==> src/rtl/ram_pkg.sv <==
// rtl/ram_pkg.sv - shared state encoding and default geometry for ram_n
package ram_pkg;

    typedef enum logic {
        RAM_CLEAR = 1'b0,
        RAM_READY = 1'b1
    } ram_state_e;

    localparam int RAM_WIDTH_DEF = 16;
    localparam int RAM_DEPTH_DEF = 8;

endpackage

==> src/rtl/ram_clear_fsm.sv <==
// rtl/ram_clear_fsm.sv - post-reset zero-fill sequencer: state, clear pointer, busy
module ram_clear_fsm
    import ram_pkg::*;
#(
    parameter int DEPTH  = RAM_DEPTH_DEF,
    parameter int ADDR_W = $clog2(DEPTH)
) (
    input  logic              clk,
    input  logic              rst,
    output logic              busy,
    output logic              clr_we,
    output logic [ADDR_W-1:0] clr_addr
);

    ram_state_e        state, state_next;
    logic [ADDR_W-1:0] ptr, ptr_next;

    always_ff @(posedge clk) begin
        if (rst) begin
            state <= RAM_CLEAR;
            ptr   <= '0;
        end else begin
            state <= state_next;
            ptr   <= ptr_next;
        end
    end

    always_comb begin
        state_next = state;
        ptr_next   = ptr;
        clr_we     = 1'b0;
        // rst is folded in so requests are locked out on the reset edge itself
        busy       = rst || (state == RAM_CLEAR);
        case (state)
            RAM_CLEAR: begin
                clr_we   = !rst;
                ptr_next = ptr + 1'b1;
                if (ptr == ADDR_W'(DEPTH - 1)) begin
                    state_next = RAM_READY;
                    ptr_next   = '0;
                end
            end
            RAM_READY: begin
                state_next = RAM_READY;
            end
            default: begin
                state_next = RAM_CLEAR;
                ptr_next   = '0;
            end
        endcase
    end

    assign clr_addr = ptr;

endmodule

==> src/rtl/ram_n.sv <==
// rtl/ram_n.sv - single-port RAM with registered read strobe; RAM_BYPASS_EN selects write-through on collision
module ram_n
    import ram_pkg::*;
#(
    parameter int WIDTH = RAM_WIDTH_DEF,
    parameter int DEPTH = RAM_DEPTH_DEF,
    localparam int ADDR_W = $clog2(DEPTH)
) (
    input  logic              clk,
    input  logic              rst,
    input  logic [WIDTH-1:0]  in,
    input  logic [ADDR_W-1:0] sel,
    input  logic              load,
    input  logic              rd_en,
    output logic [WIDTH-1:0]  out,
    output logic              out_valid,
    output logic              busy
);

    logic [WIDTH-1:0]  mem [DEPTH];
    logic              clr_we;
    logic [ADDR_W-1:0] clr_addr;
    logic              sel_ok;
    logic [WIDTH-1:0]  rd_word;

    ram_clear_fsm #(
        .DEPTH  (DEPTH),
        .ADDR_W (ADDR_W)
    ) u_clear (
        .clk      (clk),
        .rst      (rst),
        .busy     (busy),
        .clr_we   (clr_we),
        .clr_addr (clr_addr)
    );

    // Only non-power-of-two depths can address past the array
    assign sel_ok = (32'(sel) < DEPTH);

    always_comb begin
        rd_word = '0;
        if (sel_ok) begin
`ifdef RAM_BYPASS_EN
            rd_word = load ? in : mem[sel];
`else
            rd_word = mem[sel];
`endif
        end
    end

    always_ff @(posedge clk) begin
        if (clr_we) begin
            mem[clr_addr] <= '0;
        end else if (!busy && load && sel_ok) begin
            mem[sel] <= in;
        end
    end

    always_ff @(posedge clk) begin
        if (rst) begin
            out       <= '0;
            out_valid <= 1'b0;
        end else begin
            out_valid <= 1'b0;
            if (!busy && rd_en) begin
                out       <= rd_word;
                out_valid <= 1'b1;
            end
        end
    end

endmodule

==> config.mk <==
export PLATFORM = asap7
export DESIGN_NAME = ram_n
export DESIGN_NICKNAME = d
export VERILOG_FILES = /design/src/rtl/ram_pkg.sv /design/src/rtl/ram_clear_fsm.sv /design/src/rtl/ram_n.sv
export SDC_FILE = /design/constraint.sdc
export NUM_CORES = 1
export LEC_CHECK = 0
export ABC_AREA = 1
export BUFFER_PORTS_ARGS = -buffer_cell BUFx2_ASAP7_75t_R
export CAP_MARGIN = 20
export CELL_PAD_IN_SITES_DETAIL_PLACEMENT = 0
export CELL_PAD_IN_SITES_GLOBAL_PLACEMENT = 1
export CORE_ASPECT_RATIO = 1.2
export CORE_MARGIN = 1
export CORE_UTILIZATION = 47
export CORNER = TC
export DETAILED_ROUTE_END_ITERATION = 10
export GPL_TIMING_DRIVEN = 0
export PLACE_DENSITY = 0.77
export SLEW_MARGIN = 20
export SYNTH_ARGS = -nofsm -noshare
export SYNTH_HDL_FRONTEND = slang
export SYNTH_SLANG_ARGS = --single-unit
==> constraint.sdc <==
# times in ps, capacitances in fF
create_clock -name clk -period 300 [get_ports clk]
set_input_delay 30 -clock clk [delete_from_list [all_inputs] [get_ports clk]]
set_output_delay 30 -clock clk [all_outputs]
set_load 3 [all_outputs]
# Yosys cells after proc, flatten, opt, wreduce, memory -nomap -nowiden
# Memory sizes are Yosys's and may differ from the RTL's. A register that Yosys moved wholly into a read port is not among the register bits.
# Index checks and enable logic that the tools add are counted.
[word_totals]
reg_bits = 5
latch_bits = 0
ramBits = 128
romBits = 0
input_bits = 23
output_inout_bits = 18
n_memories = 1
[memory_table]
columns = ["memory", "words", "width", "read_ports", "rd_clocked_by_memory_dff", "wr", "line", "text"]
rows = [
  ["mem", 8, 16, 1, 1, 1, "ram_n.sv:20", "logic [WIDTH-1:0] mem [DEPTH];"],
]
[op_classes]
n_addsub = 1
n_mul = 0
n_div = 0
magnitude_cmp = 0
n_eq_ne = 1
n_shift = 0
n_mux = 13
bitwise = 1
n_reduce_logical = 6
[op_table]
columns = ["operator", "count"]
rows = [
  ["16-bit 2-to-1 mux", 1],
  ["16-bit OR reduction", 1],
  ["1-bit 2-to-1 mux", 9],
  ["3-bit 2-to-1 mux", 2],
  ["3-bit by 1-bit adder with 3-bit output, second input constant", 1],
  ["3-bit == test, second input constant", 1],
  ["1-bit logical AND", 2],
  ["1-bit logical NOT", 2],
  ["1-bit one-hot mux with 2 select lines", 1],
  ["1-bit logical OR", 1],
  ["1-bit NOT", 1],
]

# Longest topological paths before layout
# Gate-level depths: netlist of run 1.
[depth]
word_depth = 9
mapped_depth = 8
mapped_depth_nobuf = 7

# Cells and area by module
# A second synthesis of run 1 with hierarchy kept.
[hier_totals]
cells_unflattened = 1098
area_unflattened_um2 = 138.889
[modules_own_cells]
columns = ["mod", "n_inst", "cells_per_inst", "area_per_inst_um2", "seq_area_each_um2"]
rows = [
  ["ram_n", 1, 1074, 135.550, 42.282],
  ["ram_clear_fsm", 1, 24, 3.339, 1.166],
]

# Worst setup path before layout of run 1
# Ideal clock, no wire load.
[synth_timing]
kind = "reg-to-reg"
start = "register u_clear.state"
end = "memory mem[0][14] (netlist bit)"
arrival_ps = 267.0
required_time_ps = 279.5
slack_ps = 12.6
stages_incl_launch_ff = 9
n_path_buf = 2
cell_sequence = "DFFHQNx1 > NOR2x2 > NAND2x1 > NAND2x1 > AOI21x1 > BUFx6f > BUFx6f > NAND3x2 > NAND2x2"
[synth_between]
elab_chain_cells = 9
elab_cells_between_ends = 14
[synth_rtl]
columns = ["item", "line", "text"]
rows = [
  ["from (decl)", "ram_clear_fsm.sv:15", "ram_state_e state, state_next;"],
  ["from (signal assigned)", "ram_clear_fsm.sv:23", "state <= state_next;"],
  ["1-bit NOT", "ram_clear_fsm.sv:33", "busy = rst || (state == RAM_CLEAR);"],
  ["1-bit logical OR", "ram_clear_fsm.sv:33", ""],
  ["1-bit logical NOT", "ram_n.sv:54", "end else if (!busy && load && sel_ok) begin"],
  ["1-bit logical AND", "ram_n.sv:54", ""],
  ["1-bit 2-to-1 mux", "ram_n.sv:54", ""],
  ["1-bit 2-to-1 mux", "ram_n.sv:52", "if (clr_we) begin"],
  ["1-bit 2-to-1 mux (not written as such)", "ram_n.sv:55", "mem[sel] <= in;"],
  ["16-bit OR reduction (no source line)", "n/a", ""],
  ["16-bit 2-to-1 mux (no source line) (tied with other cells)", "n/a", ""],
  ["to (decl)", "ram_n.sv:20", ""],
]
# Parallel ways exist; a longest one is shown, timed or not.

# Worst setup path in the final report of run 1
[layout_timing]
start = "register u_clear.state"
end = "memory mem[5][11] (netlist bit)"
# Same word-level chain as after synthesis.

==> impl_metrics.env, run 1 <==
export IMPL_outcome="complete, no violations"
export IMPL_timing_final_ws_setup_ps=6.33
export IMPL_start_kind="flop"
export IMPL_yosysSeqAreaShare_pct=26.4
export IMPL_finalCritPeriodShare_pct=97.9
export IMPL_whs_ps=6.48
export IMPL_post_route_cells_drive_above_1_share_pct=40.1
export IMPL_vdd_ir_drop_max_mv=3.55
export IMPL_hold_viol=0
export IMPL_via_per_inst=6.90
export IMPL_nNetsFinal=1195
export IMPL_drv_slew=0
export IMPL_grt_overflow_total=0
export IMPL_syn_to_final_growth_pct=8.80
export IMPL_cts_sinks=149
export IMPL_syn_inst=1103
export IMPL_fin_crit_ps=294
export IMPL_vias=9212
export IMPL_numCtsBuffers=17
export IMPL_die_area_um2=429
export IMPL_dr_pass1_iters=4
export IMPL_cts_root_buf="BUFx4"
export IMPL_first_global_vias=8541
export IMPL_p_per_area_mw_per_mm2=8390
export IMPL_hold_path_depth=5
export IMPL_fmax_mhz=3410
export IMPL_post_route_cell_area_um2=179
export IMPL_clk_latency_ps=87
export IMPL_fillCellCount=1764
export IMPL_coreArea_um2=344
export IMPL_wl_per_cell_um=2.56
export IMPL_cts_htree_levels=4
export IMPL_cts_tree="built"
export IMPL_syn_avg_cell_area_um2=0.149
export IMPL_drt_iter0_markers=136
export IMPL_maxSlewHeadroom_pct=69.1
export IMPL_worst_pin_slew_ps=98.8
export IMPL_crit_required_ps=372
export IMPL_rr_worst_depth=7
export IMPL_fin_util_pct=51.9
export IMPL_gp_congestion=0.583
export IMPL_path_clk_slew_ps=18
export IMPL_initial_core_util_pct=47.7
export IMPL_die_y_um=22.5
export IMPL_ant_nets=0
export IMPL_grt_pass1_wl_um=5130
export IMPL_rows=75
export IMPL_hp_class="input pin to flop"
export IMPL_finalPower_uw=1500
export IMPL_wl_um=3420
export IMPL_rsz0062_at_grt="no"
export IMPL_fp_dieW_um=19.1
export IMPL_crit_arrival_ps=366
export IMPL_drc=0
export IMPL_multi_input_area_um2=102
export IMPL_placed_area_um2=171
export IMPL_final_seq_area_um2=43.5
export IMPL_portBuffers=36
export IMPL_yosysUniqueCellTypes=22
export IMPL_setup_viol=0
export IMPL_leakagePower_uw=0.162
export IMPL_ys_ff_latch=149
export IMPL_clock_skew_ps=5.62
export IMPL_drv_cap=0
export IMPL_io_pins=41
export IMPL_yosys_warnings=1
export IMPL_critPathKind="flop to flop"
export IMPL_grt_usage_pct=10.1
export IMPL_critPathMaxFanout=10
export IMPL_synthesis_nets=1126
export IMPL_syn_cell_area_um2=164
export IMPL_clock_path_buffers=2
export IMPL_dp_slack_ps=-16.1
export IMPL_crit_path_end_kind="flop"
export IMPL_dp_final_hpwl_um=2540
export IMPL_grt_max_degree=17
export IMPL_antennaDiodeCount=0
[synth_stat cells]
cell	instances	area [um^2]
AND3x1	18	1.57
AO21x1	21	1.84
AOI21x1	83	9.68
BUFx10	1	0.204
BUFx12f	19	4.99
BUFx2	45	3.28
BUFx3	21	1.84
BUFx4f	2	0.233
BUFx5	4	0.467
BUFx6f	8	1.17
DFFHQNx1	149	43.4
INVx1	150	6.56
INVx2	4	0.233
INVx3	3	0.219
NAND2x1	130	11.4
NAND2x2	124	18.1
NAND3x1	10	1.60
NAND3x2	124	36.2
NOR2x1	2	0.175
NOR2x2	5	0.729
OA21x2	32	3.27
OAI21x1	148	17.3
[kinds of logic after synthesis]
| family | count (synthesis) | share of synthesized area, % |
|---|---|---|
| compound gates | 284 | 19.5 |
| buf+inv | 257 | 11.7 |
| simple gates | 413 | 42.4 |
| flops | 149 | 26.4 |
[critical path, cell delays in order (launching register included)]
cell	delay, ps
DFFHQNx2	74
NOR2x2	23
BUFx6f	28
BUFx2	34
AND3x1	30
BUFx4	46
NAND3x2	19
NAND2x2	12
[through the flow]
stage,TNS (ps),std cells
6_report,0,1335
5_1_grt,0,1335
4_1_cts,0,1325
3_5_place_dp,-1269,1289
3_3_place_gp,-1094,1289
2_1_floorplan,0,1103
[registers in the layout, summed over array words and instances, names as in the netlist]
signal	flops
u_clear.state	1
mem	128
out	16
out_valid	1
u_clear.clr_addr	3
[where the power goes]
part / internal [uW] / switching, uW
combinational: 76.0 / 197
clock: 375 / 252
sequential: 597 / 2.75
total: 1050 / 452
[worst paths after layout]
| check | from | end | slack [ps] |
|---|---|---|---|
| setup / recovery | u_clear.state | mem[5][11] | 6 |
| hold / removal | rd_en | out[9] | 6 |
| setup reg to reg | u_clear.state | mem[5][11] | 6 |
| hold reg to reg | mem[0][11] | mem[0][11] | 63 |
[cell usage in the layout (no fill, tap or decap)]
cell	count
BUFx4f	6
NAND3x2	124
DFFHQNx2	1
BUFx4	4
INVx3	7
BUFx12f	19
BUFx3	33
BUFx2	77
DFFHQNx1	148
BUFx10	23
BUFx6f	7
NOR2x1	2
NAND2x1	130
NAND2x2	124
BUFx24	2
AND3x1	18
OAI21x1	148
INVx1	150
NAND3x1	10
AOI21x1	83
OA21x2	32
NOR2x2	5
BUFx5	4
AO21x1	21
INVx2	4
INVx5	3
[routing by layer]
layer  vias to the layer above  wire length, um  global-route usage, %
M4                          40              165                   1.47
M2                        5356             1330                   23.1
M5                           0               52                   2.08
M6                           0                0                      0
M7                           -                0                      0
M3                         291             1880                   22.2
M1                        3525                -                      -
[final cells by class]
type                            count  area share [%]
Clock buffer                       25            2.93
Buffer                            100            7.01
Inverter                          157            3.92
Multi-Input combinational cell    697            56.9
Clock inverter                      7           0.334
Timing Repair Buffer               50            2.16
Tap cell                          150            2.45
Sequential cell                   149            24.3
[what timing repair did]
action,in CTS,in global routing
hold buffers,3,0
setup buffers,1,10
endpoints found under the setup margin,118,87
pin swaps,1,1
resized for setup,6,14
endpoints found under the hold margin,8,0
Power figures use the tool's default switching activity.
==> run 2, diff against run 1 <==
- clock period: 300 -> 245 ps (I/O delays scaled with it)
==> run 2 against run 1 <==
  * The run now ends with negative setup slack unresolved
  * Critical path depth grew 3
  * Die area is the same
  * Cell count rose by 3.3%
  * Utilization grew 3.4 points
  * Non-clock buffer count grew 44
  * Count of clock-buffer cells in the layout fell by 6
  * First-iteration DRC count grew 29%
  * Routed wire length rose by 7.3%
  * Worst setup slack worse by 53 ps
==> impl_metrics.env, run 2 (synthesized netlist as in run 1, its figures left out) <==
export IMPL_crit_path_end_kind="flop"
export IMPL_gp_congestion=0.577
export IMPL_grt_usage_pct=10.8
export IMPL_wl_per_cell_um=2.66
export IMPL_coreArea_um2=344
export IMPL_fillCellCount=1746
export IMPL_fp_dieW_um=19.1
export IMPL_placed_area_um2=173
export IMPL_multi_input_area_um2=103
export IMPL_most_common_layout_cells="150 x INVx1, 148 x OAI21x1, 148 x DFFHQNx1, 129 x NAND3x2, 128 x NAND2x1"
export IMPL_grt_overflow_total=0
export IMPL_whs_ps=3.69
export IMPL_crit_required_ps=318
export IMPL_dp_final_hpwl_um=2560
export IMPL_maxSlewHeadroom_pct=70.6
export IMPL_critPathMaxFanout=10
export IMPL_cts_sinks=149
export IMPL_worst_pin_slew_ps=94.2
export IMPL_hp_class="input pin to flop"
export IMPL_rows=75
export IMPL_antennaDiodeCount=0
export IMPL_cts_tree="built"
export IMPL_drt_iter0_markers=175
export IMPL_start_kind="flop"
export IMPL_initial_core_util_pct=47.7
export IMPL_finalCritPeriodShare_pct=119
export IMPL_cts_root_buf="BUFx4"
export IMPL_drc=0
export IMPL_path_clk_slew_ps=21
export IMPL_post_route_cell_area_um2=191
export IMPL_nNetsFinal=1239
export IMPL_critPathKind="flop to flop"
export IMPL_clk_latency_ps=88
export IMPL_layout_commonest_cell="INVx1"
export IMPL_vias=9570
export IMPL_cts_htree_levels=4
export IMPL_io_pins=41
export IMPL_dr_pass1_iters=4
export IMPL_drv_slew=0
export IMPL_fin_crit_ps=292
export IMPL_wl_um=3680
export IMPL_final_seq_area_um2=43.5
export IMPL_setup_viol=145
export IMPL_top_register="mem"
export IMPL_syn_to_final_growth_pct=16.0
export IMPL_p_per_area_mw_per_mm2=9930
export IMPL_crit_arrival_ps=365
export IMPL_largest_register_ffs=128
export IMPL_rsz0062_at_grt="yes"
export IMPL_via_per_inst=6.94
export IMPL_outcome="finished with violations"
export IMPL_die_y_um=22.5
export IMPL_drv_cap=0
export IMPL_numCtsBuffers=17
export IMPL_die_area_um2=429
export IMPL_fmax_mhz=3430
export IMPL_vdd_ir_drop_max_mv=4.03
export IMPL_first_global_vias=8862
export IMPL_hold_viol=0
export IMPL_leakagePower_uw=0.185
export IMPL_post_route_cells_drive_above_1_share_pct=42.8
export IMPL_clock_skew_ps=6.63
export IMPL_grt_pass1_wl_um=5440
export IMPL_grt_max_degree=17
export IMPL_setup_tns_ps=-5558
export IMPL_ant_nets=0
export IMPL_clock_path_buffers=2
export IMPL_timing_final_ws_setup_ps=-46.5
export IMPL_portBuffers=36
export IMPL_violations="negative setup slack"
## run 2: changes by cell type in the layout (fill, tap and decap cells not counted), moves of 3 or more
cell,delta
BUFx6f,+43
BUFx3,-6
CKINVDCx5p33,+6
NAND3x2,+5
NAND3x1,-5
BUFx10,-4
BUFx5,-3
BUFx2,-12
BUFx12f,+17
## run 2: layout make-up
type	instances	area share, %
multi-input cells	697	53.8
flip-flops and latches	149	22.8
plain buffers	98	7.89
repair buffers	96	5.70
inverters	157	3.68
well taps	150	2.29
clock buffers	19	2.23
clock inverters	13	1.64
## run 2: power breakdown
group          internal [uW]  switching (uW)  leakage [uW]
clock                    403             357       0.00831
sequential               728            3.30        0.0327
combinational            142             260         0.144
## run 2: layer usage
layer  global-route usage [%]  wire (um)  vias to the layer above  share of wire [%]
M4                       1.14        128                       49                3.5
M3                       24.0       2020                      269                 55
M7                          0          0                        -                  0
M1                          -          -                     3607                  -
M6                          0          0                        0                  0
M2                       24.2       1450                     5645                 40
M5                       2.59         71                        0                1.9
## run 2: final timing paths
kind                               startpoint    endpoint  slack [ps]  cells after the start
worst max-delay path            u_clear.state  mem[1][12]         -47                     10
worst min-delay path                   sel[2]     out[11]           4                      6
worst max register to register  u_clear.state  mem[1][12]         -47                     10
worst min register to register      mem[3][3]   mem[3][3]          62                      3
## run 2: worst max-delay path: stages (launching register included)
cell,delay [ps]
DFFHQNx2,69
NOR2x2,23
BUFx6f,29
NAND3x2,17
NAND2x2,15
BUFx6f,23
NOR2x2,17
BUFx6f,23
BUFx12f,24
NAND3x2,15
NAND2x2,11
## run 2: per-stage QoR
stage                     power (uW)  setup WS [ps]  cells  utilization, %
after global placement          1100          -60.2   1289            50.1
after CTS                       1880          -41.4   1367            54.5
after global routing            1930          -54.6   1379            55.3
after detailed placement        1100          -60.7   1289            50.1
final                           1890          -46.5   1379            55.3
after floorplan                 1050          -34.0   1103               -
## run 2: repair_timing
item                       CTS  global route
setup endpoints to repair  146           145
gates cloned                17             4
gates resized for setup     85            36
hold endpoints to repair     8             0
pin swaps                   34            41
setup buffers               25            11
hold buffers                 4             0
==> run 3, diff against run 2 <==
- ABC_AREA: 1 -> unset
- CORE_UTILIZATION: 47 -> 44
- GPL_ROUTABILITY_DRIVEN: unset -> 0
- PLACE_DENSITY: 0.77 -> 0.75
==> run 3 against run 2 <==
  * The run still ends with negative setup slack unresolved
  * Utilization fell by 1.8 points
  * Cell area shrank 39%
  * Combinational power rose by 8.0%
  * Non-clock buffer count decreased by 45
  * Synthesized cell count decreased by 33%
  * Critical path depth is 1 lower
  * Sequential share of layout area increased by 14 points
  * Cell count shrank 29%
  * Critical path type unchanged
  * Highest routed layer unchanged
==> impl_metrics.env, run 3 <==
export IMPL_outcome="finished with violations"
export IMPL_violations="negative setup slack"
export IMPL_via_per_inst=7.06
export IMPL_synth_async_reset_ratio_pct=0
export IMPL_synth_top_cell_area_share_pct=44.6
export IMPL_syn_to_final_growth_pct=20.3
export IMPL_timing_final_ws_setup_ps=-37.0
export IMPL_drt_iter0_markers=106
export IMPL_rsz0062_at_grt="yes"
export IMPL_synthFlopType="DFFHQNx1"
export IMPL_clk_latency_ps=84
export IMPL_cts_sinks=149
export IMPL_fmax_mhz=3550
export IMPL_wl_um=2330
export IMPL_fillCellCount=1143
export IMPL_cts_root_buf="BUFx4"
export IMPL_dp_cells=891
export IMPL_fin_crit_ps=282
export IMPL_ys_ff_latch=149
export IMPL_cpMaxStageDelayCell="DFFHQNx1"
export IMPL_numCtsBuffers=17
export IMPL_fp_dieW_um=15.6
export IMPL_synth_most_common_cell="DFFHQNx1"
export IMPL_grt_max_degree=17
export IMPL_drc=0
export IMPL_worst_pin_slew_ps=72.4
export IMPL_ant_nets=0
export IMPL_vdd_ir_drop_max_mv=5.14
export IMPL_syn_cell_area_um2=97.3
export IMPL_top_register="mem"
export IMPL_timing_critical_path_cells="BUFx6f > NOR2x2 > INVx4 > OR4x1 > AO221x1 > BUFx6f > BUFx12f > NAND2x1 > OA21x2"
export IMPL_maxSlewHeadroom_pct=77.4
export IMPL_grt_overflow_total=0
export IMPL_crit_path_max_incr_delay_ps=53
export IMPL_path_common_cell="BUFx6f"
export IMPL_syn_avg_cell_area_um2=0.133
export IMPL_post_route_cells_drive_above_1_share_pct=45.3
export IMPL_yosysUniqueCellTypes=27
export IMPL_path_clk_slew_ps=16
export IMPL_crit_arrival_ps=352
export IMPL_crit_path_end_kind="flop"
export IMPL_crit_start="u_clear.state"
export IMPL_synthTopCellsByArea="DFFHQNx1 45%, NAND2x1 12%, OA211x2 7.7%, OA21x2 6.7%, AO22x1 5.9%"
export IMPL_dr_pass1_iters=4
export IMPL_grt_usage_pct=9.87
export IMPL_dp_final_hpwl_um=1660
export IMPL_nNetsFinal=875
export IMPL_synthesis_nets=757
export IMPL_die_area_um2=285
export IMPL_critPathMaxFanout=10
export IMPL_rr_worst_depth=9
export IMPL_portBuffers=37
export IMPL_io_pins=41
export IMPL_syn_inst=734
export IMPL_synth_common_cells="149 x DFFHQNx1, 133 x NAND2x1, 122 x INVx1"
export IMPL_first_global_vias=6321
export IMPL_vias=6941
export IMPL_leakagePower_uw=0.112
export IMPL_die_y_um=18.3
export IMPL_rows=60
export IMPL_holdCritStartpoint="in[2]"
export IMPL_cts_tree="built"
export IMPL_grt_pass1_wl_um=3480
export IMPL_most_common_layout_cells="149 x DFFHQNx1, 122 x INVx1, 104 x BUFx2, 98 x NAND2x1"
export IMPL_fin_util_pct=53.5
export IMPL_cts_htree_levels=4
export IMPL_stdcell_count=983
export IMPL_yosys_warnings=1
export IMPL_hold_path_depth=4
export IMPL_antennaDiodeCount=0
export IMPL_clock_path_buffers=2
export IMPL_yosysSeqAreaShare_pct=44.6
export IMPL_crit_required_ps=315
export IMPL_cp_depth=9
export IMPL_coreArea_um2=219
export IMPL_worst_path_buf_inv=4
export IMPL_clock_skew_ps=5.61
export IMPL_layout_commonest_cell="DFFHQNx1"
export IMPL_setup_viol=110
export IMPL_initial_core_util_pct=44.5
export IMPL_largest_register_ffs=128
export IMPL_yosysTopAreaCell="DFFHQNx1"
export IMPL_wl_per_cell_um=2.37
export IMPL_r2r_start="u_clear.state"
export IMPL_p_per_area_mw_per_mm2=18500
export IMPL_critPathTopFamily="buffers and inverters"
export IMPL_hp_class="input pin to flop"
export IMPL_drv_cap=0
export IMPL_critPathKind="flop to flop"
export IMPL_hold_viol=0
export IMPL_drv_slew=0
export IMPL_finalCritPeriodShare_pct=115
export IMPL_start_kind="flop"
## run 3: cell count changes in the layout (fill, tap and decap cells not counted), sizes merged, moves of 40 or more
cell and delta:
AOI21 -81, OAI21 -148, OA211 +64, BUF -40
NAND2 -121, AO22 +64, NAND3 -134
## run 3: cell families after synthesis
group           count (synthesis)  share of synthesized area, %
compound gates                222                          27.3
xor+xnor                        2                         0.330
buf+inv                       173                          10.5
flops                         149                          44.6
simple gates                  188                          17.2
## run 3: metrics by stage
step | setup WS (ps) | power (uW) | setup TNS [ps] | area (um^2) | hold slack [ps]
6_report | -37.0 | 2160 | -2901 | 117 | 5.99
5_1_grt | -44.8 | 2210 | -3865 | 117 | 2.52
3_3_place_gp | -49.1 | 1440 | -3958 | 104 | 42.0
4_1_cts | -36.7 | 2140 | -3051 | 115 | 3.99
2_1_floorplan | -32.6 | 1390 | -1812 | 98.1 | 33.1
3_5_place_dp | -52.5 | 1450 | -4471 | 104 | 41.8
## run 3: what timing repair did
action,4_1_cts,5_1_grt
endpoints found under the hold margin,128,0
pin swaps,5,19
setup endpoints to repair,129,136
gates cloned,7,1
hold buffers,38,0
gates resized for setup,33,35
setup buffers,9,7
## run 3: final timing paths
check	to	slack, ps
worst max-delay path	mem[7][14]	-37
worst min-delay path	mem[5][2]	6
worst max register to register	mem[7][14]	-37
worst min register to register	out[1]	64
## run 3: final cells by class
class,instances,area (um^2),share of cell area (%)
multi-input cells,412,45.9,39.2
clock buffers,24,4.64,3.96
clock inverters,6,0.467,0.399
well taps,120,3.50,2.99
repair buffers,99,8.28,7.07
plain buffers,50,5.39,4.61
inverters,123,5.42,4.63
flip-flops and latches,149,43.4,37.1
## run 3: layer usage
metal	track usage, %	vias to the layer above	wire (um)
M1	-	2722	-
M6	0	0	0
M7	0	-	0
M5	3.05	0	72
M3	20.4	343	1170
M2	23.3	3812	922
M4	1.28	64	165
## run 3: worst register-to-register path: cells and delay by family (launching register included)
| kind | cells | stage delay [ps] |
|---|---|---|
| AOI/OAI and AO/OA | 2 | 59 |
| DFF | 1 | 53 |
| and+or+nand+nor | 3 | 72 |
| buffers and inverters | 4 | 85 |
## run 3: power by group
group	leakage (uW)	internal (uW)	total, uW	switching [uW]
combinational	0.0712	272	433	161
clock	0.00738	398	674	276
sequential	0.0333	939	1050	116
